`src/rtl/bcd_pkg.sv`:
```
// Shared definitions for the BCD serial transmitter: digit geometry and FSM state encoding.
// The PAR state exists only when BCD_TX_PARITY_EN is defined.
package bcd_pkg;

   localparam int BCD_DIGIT_W = 4;
   localparam int BCD_MAX     = 9;

   typedef enum logic [1:0] {
      ST_IDLE  = 2'd0,
      ST_SHIFT = 2'd1,
`ifdef BCD_TX_PARITY_EN
      ST_PAR   = 2'd2,
`endif
      ST_DONE  = 2'd3
   } state_t;

endpackage

```
`src/rtl/bcd_digit_check.sv`:
```
// Flags a single 4-bit value that is not a legal BCD digit (greater than nine).
module bcd_digit_check
   import bcd_pkg::*;
(
   input  logic [BCD_DIGIT_W-1:0] i_digit,
   output logic                   o_invalid
);

   assign o_invalid = (i_digit > BCD_DIGIT_W'(BCD_MAX));

endmodule

```
`src/rtl/bcd_tx.sv`:
```
// Serialises DIGITS packed BCD digits MSB first with a one-cycle done pulse and sticky load error.
// Define BCD_TX_PARITY_EN to append one odd-parity bit after the data bits.
module bcd_tx
   import bcd_pkg::*;
#(
   parameter int   DIGITS     = 2,
   parameter logic IDLE_LEVEL = 1'b0
) (
   input  logic                          clk,
   input  logic                          rst_syn,
   input  logic                          load,
   input  logic [BCD_DIGIT_W*DIGITS-1:0] Din,
   output logic                          Dout,
   output logic                          Dvalid,
   output logic                          busy,
   output logic                          done,
   output logic                          err,
   output logic [BCD_DIGIT_W-1:0]        Q
);

   localparam int         DW       = BCD_DIGIT_W * DIGITS;
   localparam logic [4:0] LAST_BIT = 5'(DW - 1);

   state_t                 r_state;
   logic [DW-1:0]          r_data;
   logic [DW-1:0]          r_shift;
   logic [4:0]             r_bitcnt;
   logic                   r_dout;
   logic                   r_dvalid;
   logic                   r_busy;
   logic                   r_done;
   logic                   r_err;
   logic [BCD_DIGIT_W-1:0] r_q;
`ifdef BCD_TX_PARITY_EN
   logic                   r_par;
`endif

   logic [DIGITS-1:0]      w_bad;
   logic [4:0]             w_next_cnt;
   logic [BCD_DIGIT_W-1:0] w_next_q;

   for (genvar g = 0; g < DIGITS; g++) begin : g_chk
      bcd_digit_check u_chk (
         .i_digit   (Din[g*BCD_DIGIT_W +: BCD_DIGIT_W]),
         .o_invalid (w_bad[g])
      );
   end

   // Digit that will be on the line after the next shift; index counts down from the MSD.
   // NOTE: every signal driven from always_comb gets a default first, otherwise a latch is inferred.
   always_comb begin
      w_next_cnt = r_bitcnt + 5'd1;
      w_next_q   = '0;
      for (int d = 0; d < DIGITS; d++) begin
         if (int'(w_next_cnt[4:2]) == DIGITS - 1 - d)
            w_next_q = r_data[d*BCD_DIGIT_W +: BCD_DIGIT_W];
      end
   end

   // r_shift holds the bits still to send, so Dout is always loaded from its MSB.
   // NOTE: sequential state uses non-blocking assignments so every register samples pre-edge values.
   always_ff @(posedge clk or posedge rst_syn) begin
      if (rst_syn) begin
         r_state  <= ST_IDLE;
         r_data   <= '0;
         r_shift  <= '0;
         r_bitcnt <= '0;
         r_dout   <= IDLE_LEVEL;
         r_dvalid <= 1'b0;
         r_busy   <= 1'b0;
         r_done   <= 1'b0;
         r_err    <= 1'b0;
         r_q      <= '0;
`ifdef BCD_TX_PARITY_EN
         r_par    <= 1'b0;
`endif
      end else begin
         case (r_state)
            ST_IDLE: begin
               if (load) begin
                  if (|w_bad) begin
                     r_err <= 1'b1;
                  end else begin
                     r_state  <= ST_SHIFT;
                     r_data   <= Din;
                     r_shift  <= {Din[DW-2:0], 1'b0};
                     r_bitcnt <= '0;
                     r_err    <= 1'b0;
                     r_dout   <= Din[DW-1];
                     r_dvalid <= 1'b1;
                     r_busy   <= 1'b1;
                     r_q      <= Din[DW-1 -: BCD_DIGIT_W];
`ifdef BCD_TX_PARITY_EN
                     r_par    <= ~^Din;
`endif
                  end
               end
            end
            ST_SHIFT: begin
               if (r_bitcnt == LAST_BIT) begin
                  r_q <= '0;
`ifdef BCD_TX_PARITY_EN
                  r_state  <= ST_PAR;
                  r_dout   <= r_par;
`else
                  r_state  <= ST_DONE;
                  r_dout   <= IDLE_LEVEL;
                  r_dvalid <= 1'b0;
                  r_done   <= 1'b1;
`endif
               end else begin
                  r_bitcnt <= w_next_cnt;
                  r_shift  <= {r_shift[DW-2:0], 1'b0};
                  r_dout   <= r_shift[DW-1];
                  r_q      <= w_next_q;
               end
            end
`ifdef BCD_TX_PARITY_EN
            ST_PAR: begin
               r_state  <= ST_DONE;
               r_dout   <= IDLE_LEVEL;
               r_dvalid <= 1'b0;
               r_done   <= 1'b1;
            end
`endif
            ST_DONE: begin
               r_state <= ST_IDLE;
               r_done  <= 1'b0;
               r_busy  <= 1'b0;
            end
            default: r_state <= ST_IDLE;
         endcase
      end
   end

   assign Dout   = r_dout;
   assign Dvalid = r_dvalid;
   assign busy   = r_busy;
   assign done   = r_done;
   assign err    = r_err;
   assign Q      = r_q;

endmodule

```
`config.mk`:
```
export PLATFORM = ihp-sg13g2
export DESIGN_NAME = bcd_tx
export DESIGN_NICKNAME = d
export VERILOG_FILES = /design/src/rtl/bcd_pkg.sv /design/src/rtl/bcd_digit_check.sv /design/src/rtl/bcd_tx.sv
export SDC_FILE = /design/constraint.sdc
export NUM_CORES = 1
export LEC_CHECK = 0
export ABC_AREA = 0
export BUFFER_PORTS_ARGS = -buffer_cell sg13g2_buf_2
export CORE_MARGIN = 24
export CORE_UTILIZATION = 39
export CTS_BUF_LIST = sg13g2_buf_8
export DETAILED_ROUTE_END_ITERATION = 7
export GPL_TIMING_DRIVEN = 1
export PLACE_DENSITY = 0.58
export SLEW_MARGIN = 20
export SYNTH_ARGS = -nofsm -noshare
export SYNTH_HDL_FRONTEND = slang
export SYNTH_SLANG_ARGS = --single-unit
```
`constraint.sdc`:
```
create_clock -name clk -period 1.35 [get_ports clk]
set_input_delay 0 -clock clk [delete_from_list [all_inputs] [get_ports clk]]
set_output_delay 0 -clock clk [all_outputs]
set_load 0.005 [all_outputs]
```
==> implementation parameters, run 1 <==
Parameter                              Value

GRT
  Total Routing Usage GR    4.148%
  Number of global-route vias before repair    1,264
  Maximum number of pins on one net before global-route repair    9
  Residual overflow from global routing    0
  First-pass GRT wire length    7884 µm
  Initial antenna violation count    0

Routing
  Routed Metal4 length    108 µm
  Vias post-DR    1,184
  Amount of wire on Metal3 after detailed routing    2321 µm
  Antenna-violating nets left    0
  Routed length per instance    27.66 µm
  Overall routed net length    5034 µm
  WL Metal2    2604 µm
  DRC violation total after the first TritonRoute iteration    76
  Via count normalized by instance count    6.505
  # DRC    0
  Number of iterations in the first detailed-routing pass    4

Pwr
  Cell leakage power    238.9 nW
  IR drop worst, VDD    6854 µV
  Areal power density over the cells    1209 nW/µm²

STA
  Final setup violation count    0
  Count of final hold-check violations    0
  Slew of the pin with the lowest slew margin    0.2330 ns
  Pins over their fanout limit    0
  Achievable clock frequency    0.8914 GHz
  Max Slew Vio Count    0
  RSZ-0062 raised after global routing    false
  Fin crit share    83.10%
  Setup TNS    0 ns
  Final critical path time including I/O delays and setup    1.122 ns
  Worst setup margin    0.2281 ns
  WHS    0.02028 ns
  Worst Skew    0.001859 ns
  Tightest slew margin relative to the limit    90.71%

Synth
  Ys flop type    dfrbpq_1
  Compound-cell area share of the yosys netlist    13.05%
  Synthesis warning total    1
  Largest family of logic cells by synthesized area    simple AND/OR/NAND/NOR gates
  Post-synthesis instance area    2834 µm²
  Sequential fraction of the synthesis area    53.59%
  Cells after synthesis    148
  Post-synthesis share of cell area spent on xor and xnor gates    0.5122%
  Simple logic cell fraction of the synthesized area    15.94%
  Number of synthesized register bits    31
  Count of distinct cell types in the synthesized netlist    30
  Synthesized netlist net count    159
  Mux cell area share after synthesis    8.324%
  Mean post-synth cell area    19.15 µm²

Finish
  Ratio of cells with drive above 1 in the final layout    18.68%
  Most common cell after layout, fill and taps aside    dfrbpq_1
  Post-route core utilization    46.84%
  Count of nets after finishing    194
  Design Area, Final    3159 µm²
  Antenna diode instance count    0
  Area delta synth->final    11.46%
  Leading cell types in the layout, fill and taps excluded    31 x dfrbpq_1, 21 x buf_2, 17 x inv_1

Placement
  Quantity of I/O buffers inserted on ports    19
  DP HPWL    3826 µm
  Worst slack after detailed placement    0.2311 ns
  GPL Wtd Cong    0.4839
  Post-detailed-placement cell area    2941 µm²

Worst setup path
  Max Fanout on Critical Path    8
  Worst setup path startpoint    r_state[0]
  Nature of the critical path startpoint    flip-flop
  Element type at the critical path end    flip-flop
  Data arrival time at the worst-slack endpoint    1.17 ns
  R2R Path Start    r_state[0]
  Worst EP required    1.40 ns
  Worst setup path class    flip-flop to flip-flop

Floorplanning
  Horizontal die dimension    133.2 µm
  Site Rows    21
  Starting utilization of the core area    42.02%
  Number of I/O pins    20
  Y dimension of the die    133.2 µm
  Core region area    6744 µm²
  Total die area    17,750 µm²
  Tap cells    0

CTS
  Number of setup buffers added after CTS    0
  CTS buffer count    9
  Clock Pin Slew Worst Setup and Hold Paths    0.02 ns
  CTS tree    done
  Worst-skew pair later-pin latency    0.17 ns
  CTS Root Cell    buf_8
  Post-cts gate resize count    0
  # clock sinks    31
  Maximum root-to-sink buffer count    2
  H-tree Lvls    3
  CTS Hold Bufs    0

Min path
  Hold_sp    Din[0]
  Class of the most critical hold timing path    input port to flip-flop

Run
  Max-cap violations    0

Status
  Run status    finished clean
stage by stage:
| step | power, W | std cells |
|---|---|---|
| finish | 0.003820 | 182 |
| global route | 0.004045 | 182 |
| CTS | 0.003854 | 182 |
| detailed placement | 0.003089 | 172 |
| global placement | 0.003073 | 172 |
| floorplan | 0.002850 | 148 |
worst max-delay path, stage by stage (launching register included):
cell,delay (ns)
dfrbpq_1,0.24
nor2b_2,0.08
and4_1,0.26
buf_1,0.22
mux2_1,0.21
path summary, 6_finish.rpt:
path | endpoint | slack [ns] | depth (start not counted)
worst max register to register | r_data[5] | 0.23 | 4
max in group asynchronous | r_data[5] | 0.79 | 4
worst min-delay path | r_data[0] | 0.02 | 3
worst max-delay path | r_data[5] | 0.23 | 4
worst min register to register | err | 0.29 | 2
min in group asynchronous | Q[0] | 0.20 | 2
power by group:
part | total (W) | switching [W] | internal (W)
clock | 0.000742 | 0.000253 | 0.000489
combinational | 0.00106 | 0.000528 | 0.000535
sequential | 0.00201 | 0.000194 | 0.00182
cells in the mapped netlist (3+ instances only):
library cell	n	area share, %
a21oi_1	4	1.3
a221oi_1	4	2.0
a22oi_1	10	3.8
and3_1	5	2.2
buf_8	4	3.3
dfrbpq_1	31	54
inv_1	16	3.1
mux2_1	13	8.3
nand2_1	4	1.0
nand2b_1	6	1.9
nand3_1	3	0.96
nand3b_1	3	1.3
nor2_1	4	1.0
nor3_1	10	3.2
o21ai_1	14	4.5
cell families (layout without fill, tap and decap cells):
logic type	after synthesis	after routing
XOR/XNOR	1	1
multiplexers	13	13
flip-flops	31	31
AO/OA/AOI/OAI	35	35
AND/OR/NAND/NOR	45	45
buffers and inverters	23	57
sequential cells by signal (all words and copies together), names as in the netlist:
signal    flops
r_state       2
busy          1
done          1
Dout          1
Q             4
r_data        8
r_shift       7
r_bitcnt      5
Dvalid        1
err           1
layer usage:
metal,track usage (%),part of all wire (%),vias to the layer above
Metal3,7.140,46,27
Metal5,0,0,-
Metal1,-,-,621
Metal4,0,2.1,0
Metal2,9.722,52,536
area by class of cell:
type	count	area, µm²
Inverter	16	87.09
Multi-Input combinational cell	94	1072
Clock inverter	1	5.443
Sequential cell	31	1519
Timing Repair Buffer	31	263.1
Clock buffer	9	212.3
Fill cell	407	3585
Power figures use the tool's default switching activity.
==> run 2, diff against run 1 <==
==> constraint.sdc (replaced) <==
create_clock -name clk -period 1.2 [get_ports clk]
set_input_delay 0 -clock clk [delete_from_list [all_inputs] [get_ports clk]]
set_output_delay 0 -clock clk [all_outputs]
set_load 0.005 [all_outputs]
==> run 2 against run 1 <==
Against the previous run: sequential share of layout area down 0.27 points; global-route usage up 0.30 points; worst setup slack worse by 0.12 ns; critical endpoint is now r_data[2]; largest power group unchanged; highest routed layer unchanged.
==> implementation parameters, run 2 (synthesized netlist as in run 1, its figures left out) <==
Parameter                              Value

CTS
  CTS tree    done
  Worst-skew pair later-pin latency    0.17 ns
  CTS Root Cell    buf_8
  CTS Hold Bufs    0
  CTS buffer count    9
  Post-cts gate resize count    0
  H-tree Lvls    3
  Clock Pin Slew Worst Setup and Hold Paths    0.03 ns
  # clock sinks    31
  Maximum root-to-sink buffer count    2
  Number of setup buffers added after CTS    0

Worst setup path
  CP top delay family    buffers and inverters
  Data arrival time at the worst-slack endpoint    1.14 ns
  Chain of cells forming the critical path    inv_1 -> and4_1 -> buf_1 -> buf_1 -> mux2_1
  Reg2Reg Depth    5
  Worst EP required    1.25 ns
  Levels on crit path    5
  Most used cell, CP    buf_1
  Element type at the critical path end    flip-flop
  Critical-path top delay cell    dfrbpq_1
  Worst setup path class    flip-flop to flip-flop
  Slowest cell delay on critical path    0.23 ns
  Max Fanout on Critical Path    8
  Nature of the critical path startpoint    flip-flop
  Buf/Inv on CP    3

STA
  Setup TNS    0 ns
  RSZ-0062 raised after global routing    false
  Pins over their fanout limit    0
  Count of final hold-check violations    0
  Worst Skew    0.003310 ns
  Max Slew Vio Count    0
  Final setup violation count    0
  Final critical path time including I/O delays and setup    1.096 ns
  WHS    0.01609 ns
  Achievable clock frequency    0.9127 GHz
  Fin crit share    91.30%
  Tightest slew margin relative to the limit    91.01%
  Slew of the pin with the lowest slew margin    0.2253 ns

Placement
  GPL Wtd Cong    0.4757
  Quantity of I/O buffers inserted on ports    19
  DP HPWL    3992 µm

Floorplanning
  Number of I/O pins    20
  Y dimension of the die    133.2 µm
  Tap cells    0
  Starting utilization of the core area    42.02%
  Horizontal die dimension    133.2 µm
  Site Rows    21
  Core region area    6744 µm²
  Total die area    17,750 µm²

Pwr
  Areal power density over the cells    1358 nW/µm²
  IR drop worst, VDD    14,450 µV
  Cell leakage power    239.9 nW

Finish
  Ratio of cells with drive above 1 in the final layout    17.30%
  Post-route core utilization    47.11%
  Leading cell types in the layout, fill and taps excluded    31 x dfrbpq_1, 19 x buf_2, 17 x inv_1
  Flip-flop count of the largest register after layout    8
  Largest registers ranked by flip-flop count    r_data (8), r_shift (7), r_bitcnt (5)
  Biggest register    r_data
  Antenna diode instance count    0
  Count of nets after finishing    197
  Most common cell after layout, fill and taps aside    dfrbpq_1
  Area delta synth->final    12.10%

Min path
  Number of cells traversed by the worst hold path    3
  Class of the most critical hold timing path    input port to flip-flop

Status
  Run status    finished clean

Routing
  Via count normalized by instance count    6.665
  Vias post-DR    1,233
  WL Metal2    2536 µm
  Overall routed net length    5174 µm
  Antenna-violating nets left    0
  Routed Metal4 length    182 µm
  Routed length per instance    27.97 µm
  # DRC    0
  DRC violation total after the first TritonRoute iteration    71
  Number of iterations in the first detailed-routing pass    4
  Amount of wire on Metal3 after detailed routing    2455 µm

GRT
  Number of global-route vias before repair    1,297
  Total Routing Usage GR    4.448%
  First-pass GRT wire length    8503 µm
  Initial antenna violation count    0
  Maximum number of pins on one net before global-route repair    9
  Residual overflow from global routing    0

Run
  Max-cap violations    0
[run 2: cell type report]
type / count / area, µm²
Clock inverter: 1 / 5.443
Sequential cell: 31 / 1519
Inverter: 16 / 87.09
Fill cell: 405 / 3567
Multi-Input combinational cell: 94 / 1072
Clock buffer: 9 / 212.3
Timing Repair Buffer: 34 / 281.2
[run 2: where the power goes]
part / total, W / internal [W] / switching, W
clock: 0.000830 / 0.000550 / 0.000279
combinational: 0.00122 / 0.000604 / 0.000612
sequential: 0.00227 / 0.00205 / 0.000222
[run 2: routing by layer]
metal	part of all wire [%]	GRT usage (%)
Metal5	0	0
Metal4	3.5	0
Metal3	47	7.300
Metal2	49	10.89
[run 2: stage by stage]
stage               total power [W]  std cells  cell area [µm²]  setup WS (ns)
floorplan                  0.003206        148             2834         0.2306
global placement           0.003482        175             2959         0.1539
detailed placement         0.003490        175             2959         0.1071
CTS                        0.004340        185             3177         0.1027
global route               0.004581        185             3177        0.01439
finish                     0.004316        185             3177         0.1044
[run 2: final timing paths]
| check | start | to | slack, ns |
|---|---|---|---|
| setup / recovery | r_state[1] | r_data[2] | 0.10 |
| hold / removal | Din[0] | r_data[0] | 0.02 |
| setup reg to reg | r_state[1] | r_data[2] | 0.10 |
| hold reg to reg | Dout | Dout | 0.30 |
| max in group asynchronous | rst_syn | r_data[4] | 0.71 |
| min in group asynchronous | rst_syn | r_shift[2] | 0.21 |
[run 2: worst min-delay path, delay by kind of cell]
kind	cells	cell delay [ns]
simple gates	1	0.05
compound gates	1	0.04
buf+inv	1	0.06
==> run 3, diff against run 2 <==
--- a/config.mk
+++ b/config.mk
@@ -11,7 +11,7 @@
 export CORE_UTILIZATION = 39
 export CTS_BUF_LIST = sg13g2_buf_8
 export DETAILED_ROUTE_END_ITERATION = 7
-export GPL_TIMING_DRIVEN = 1
+export GPL_TIMING_DRIVEN = 0
 export PLACE_DENSITY = 0.58
 export SLEW_MARGIN = 20
 export SYNTH_ARGS = -nofsm -noshare
==> run 3 against run 2 <==
Against the previous run: power is 6.8% higher; clock-buffer cell count stayed put; die area stayed put; register-to-register slack worse by 0.06 ns; combinational power is 23% higher; routed wire length is 8.1% higher; sequential cell count stayed put; sequential share of layout area is 4.2 points lower; via count is 3.3% higher; cell count is 4.9% higher; utilization is 4.6 points higher; critical path type unchanged; largest cell class unchanged; largest power group unchanged.
==> implementation parameters, run 3 (synthesized netlist as in run 1, its figures left out) <==
Parameter                              Value

STA
  Setup TNS    0 ns
  Count of final hold-check violations    0
  Tightest slew margin relative to the limit    89.68%
  Achievable clock frequency    0.8672 GHz
  Slew of the pin with the lowest slew margin    0.2588 ns
  RSZ-0062 raised after global routing    false
  Worst setup margin    0.04681 ns
  Max Slew Vio Count    0
  Pins over their fanout limit    0
  Worst Skew    0.001933 ns
  Final setup violation count    0
  Fin crit share    96.10%
  Final critical path time including I/O delays and setup    1.153 ns

GRT
  Initial antenna violation count    0
  Total Routing Usage GR    4.533%
  Number of global-route vias before repair    1,346
  Residual overflow from global routing    0
  Maximum number of pins on one net before global-route repair    9
  First-pass GRT wire length    8733 µm

Worst setup path
  Element type at the critical path end    flip-flop
  Most used cell, CP    buf_16
  Nature of the critical path startpoint    flip-flop
  Worst EP required    1.25 ns
  Max Fanout on Critical Path    8
  Chain of cells forming the critical path    buf_8 -> buf_4 -> inv_4 -> and4_1 -> buf_8 -> buf_16 -> buf_16 -> buf_16 -> mux2_1
  Worst setup path class    flip-flop to flip-flop
  Slowest cell delay on critical path    0.19 ns
  Data arrival time at the worst-slack endpoint    1.20 ns
  Buf/Inv on CP    7
  CP top delay family    buffers and inverters
  Reg2Reg Setup Slack    0.05 ns
  Critical-path top delay cell    dfrbpq_2

CTS
  CTS Root Cell    buf_8
  Clock Pin Slew Worst Setup and Hold Paths    0.02 ns
  CTS buffer count    9
  CTS tree    done
  # clock sinks    31
  Maximum root-to-sink buffer count    2
  H-tree Lvls    3
  Worst-skew pair later-pin latency    0.17 ns

Floorplanning
  Starting utilization of the core area    42.02%
  Y dimension of the die    133.2 µm
  Site Rows    21
  Horizontal die dimension    133.2 µm
  Core region area    6744 µm²
  Total die area    17,750 µm²
  Number of I/O pins    20
  Tap cells    0

Routing
  Via count normalized by instance count    6.567
  # DRC    0
  Antenna-violating nets left    0
  DRC violation total after the first TritonRoute iteration    76
  Routed length per instance    28.84 µm
  Overall routed net length    5594 µm
  Number of iterations in the first detailed-routing pass    4
  Vias post-DR    1,274

Finish
  Leading cell types in the layout, fill and taps excluded    29 x dfrbpq_1, 20 x buf_2, 16 x inv_1
  Design Area, Final    3489 µm²
  Most common cell after layout, fill and taps aside    dfrbpq_1
  Flip-flop count of the largest register after layout    8
  Ratio of cells with drive above 1 in the final layout    24.23%
  Area of the multi-input gates    1076 µm²
  Count of nets after finishing    206
  Area delta synth->final    23.11%
  Biggest register    r_data
  Largest registers ranked by flip-flop count    r_data (8), r_shift (7), r_bitcnt (5)
  Post-route core utilization    51.74%
  Number of filler instances in the final layout    392
  Antenna diode instance count    0
  Sequential cell area    1522 µm²

Placement
  Worst slack after detailed placement    -0.5497 ns
  GPL Wtd Cong    0.4800
  DP HPWL    4159 µm
  Quantity of I/O buffers inserted on ports    19
  Post-detailed-placement cell area    3094 µm²

Pwr
  Post-layout power    0.004607 W
  Cell leakage power    227.1 nW
  Areal power density over the cells    1320 nW/µm²
  IR drop worst, VDD    6720 µV

Min path
  Class of the most critical hold timing path    input port to flip-flop

Status
  Run status    finished clean

Run
  Max-cap violations    0
[run 3: cell types whose count changed in the layout (fill, tap and decap cells not counted)]
cell	delta
buf_16	+4
buf_8	+4
buf_1	-2
buf_4	+2
dfrbpq_1	-2
dfrbpq_2	+2
buf_2	+1
inv_1	-1
inv_4	+1
nand2_1	-1
nand2_2	+1
[run 3: layout make-up]
class                           instances  area share [%]
Timing Repair Buffer                   37           12.84
Buffer                                  6           3.796
Clock inverter                          1          0.1560
Multi-Input combinational cell         94           30.84
Clock buffer                            9           6.084
Sequential cell                        31           43.63
Inverter                               16           2.652
[run 3: worst min-delay path, cell delays in order]
cell and delay, ns:
buf_2 0.06, nand2_2 0.03, o21ai_1 0.04
[run 3: through the flow]
stage | hold slack (ns) | cells
floorplan | 0.1081 | 148
global placement | 0.1809 | 167
detailed placement | 0.1951 | 179
CTS | 0.01581 | 191
global route | 0.007394 | 194
finish | 0.005458 | 194
[run 3: path summary, 6_finish.rpt]
check,cells after the start,endpoint,startpoint
setup / recovery,9,r_data[1],r_state[1]
hold reg to reg,2,done,done
setup reg to reg,9,r_data[1],r_state[1]
max in group asynchronous,5,r_shift[4],rst_syn
min in group asynchronous,3,r_bitcnt[4],rst_syn
hold / removal,3,r_shift[1],Din[0]
[run 3: what timing repair did]
action / in CTS / in global routing
setup buffers: 2 / 4
endpoints found under the setup margin: 22 / 9
pin swaps: 1 / 2
gates resized for setup: 19 / 6
hold buffers: 0 / 0
[run 3: layer usage]
metal / vias to the layer above / part of all wire (%) / GRT usage [%] / wire length (µm)
Metal4: 0 / 0.46 / 0 / 26
Metal3: 12 / 47 / 7.620 / 2639
Metal1: 641 / - / - / -
Metal5: - / 0 / 0 / 0
Metal2: 621 / 52 / 10.87 / 2927
[run 3: report_power, final]
group          switching, W  internal, W
Clock              0.000283     0.000550
Sequential         0.000219      0.00205
Combinational      0.000673     0.000829
Total               0.00118      0.00343
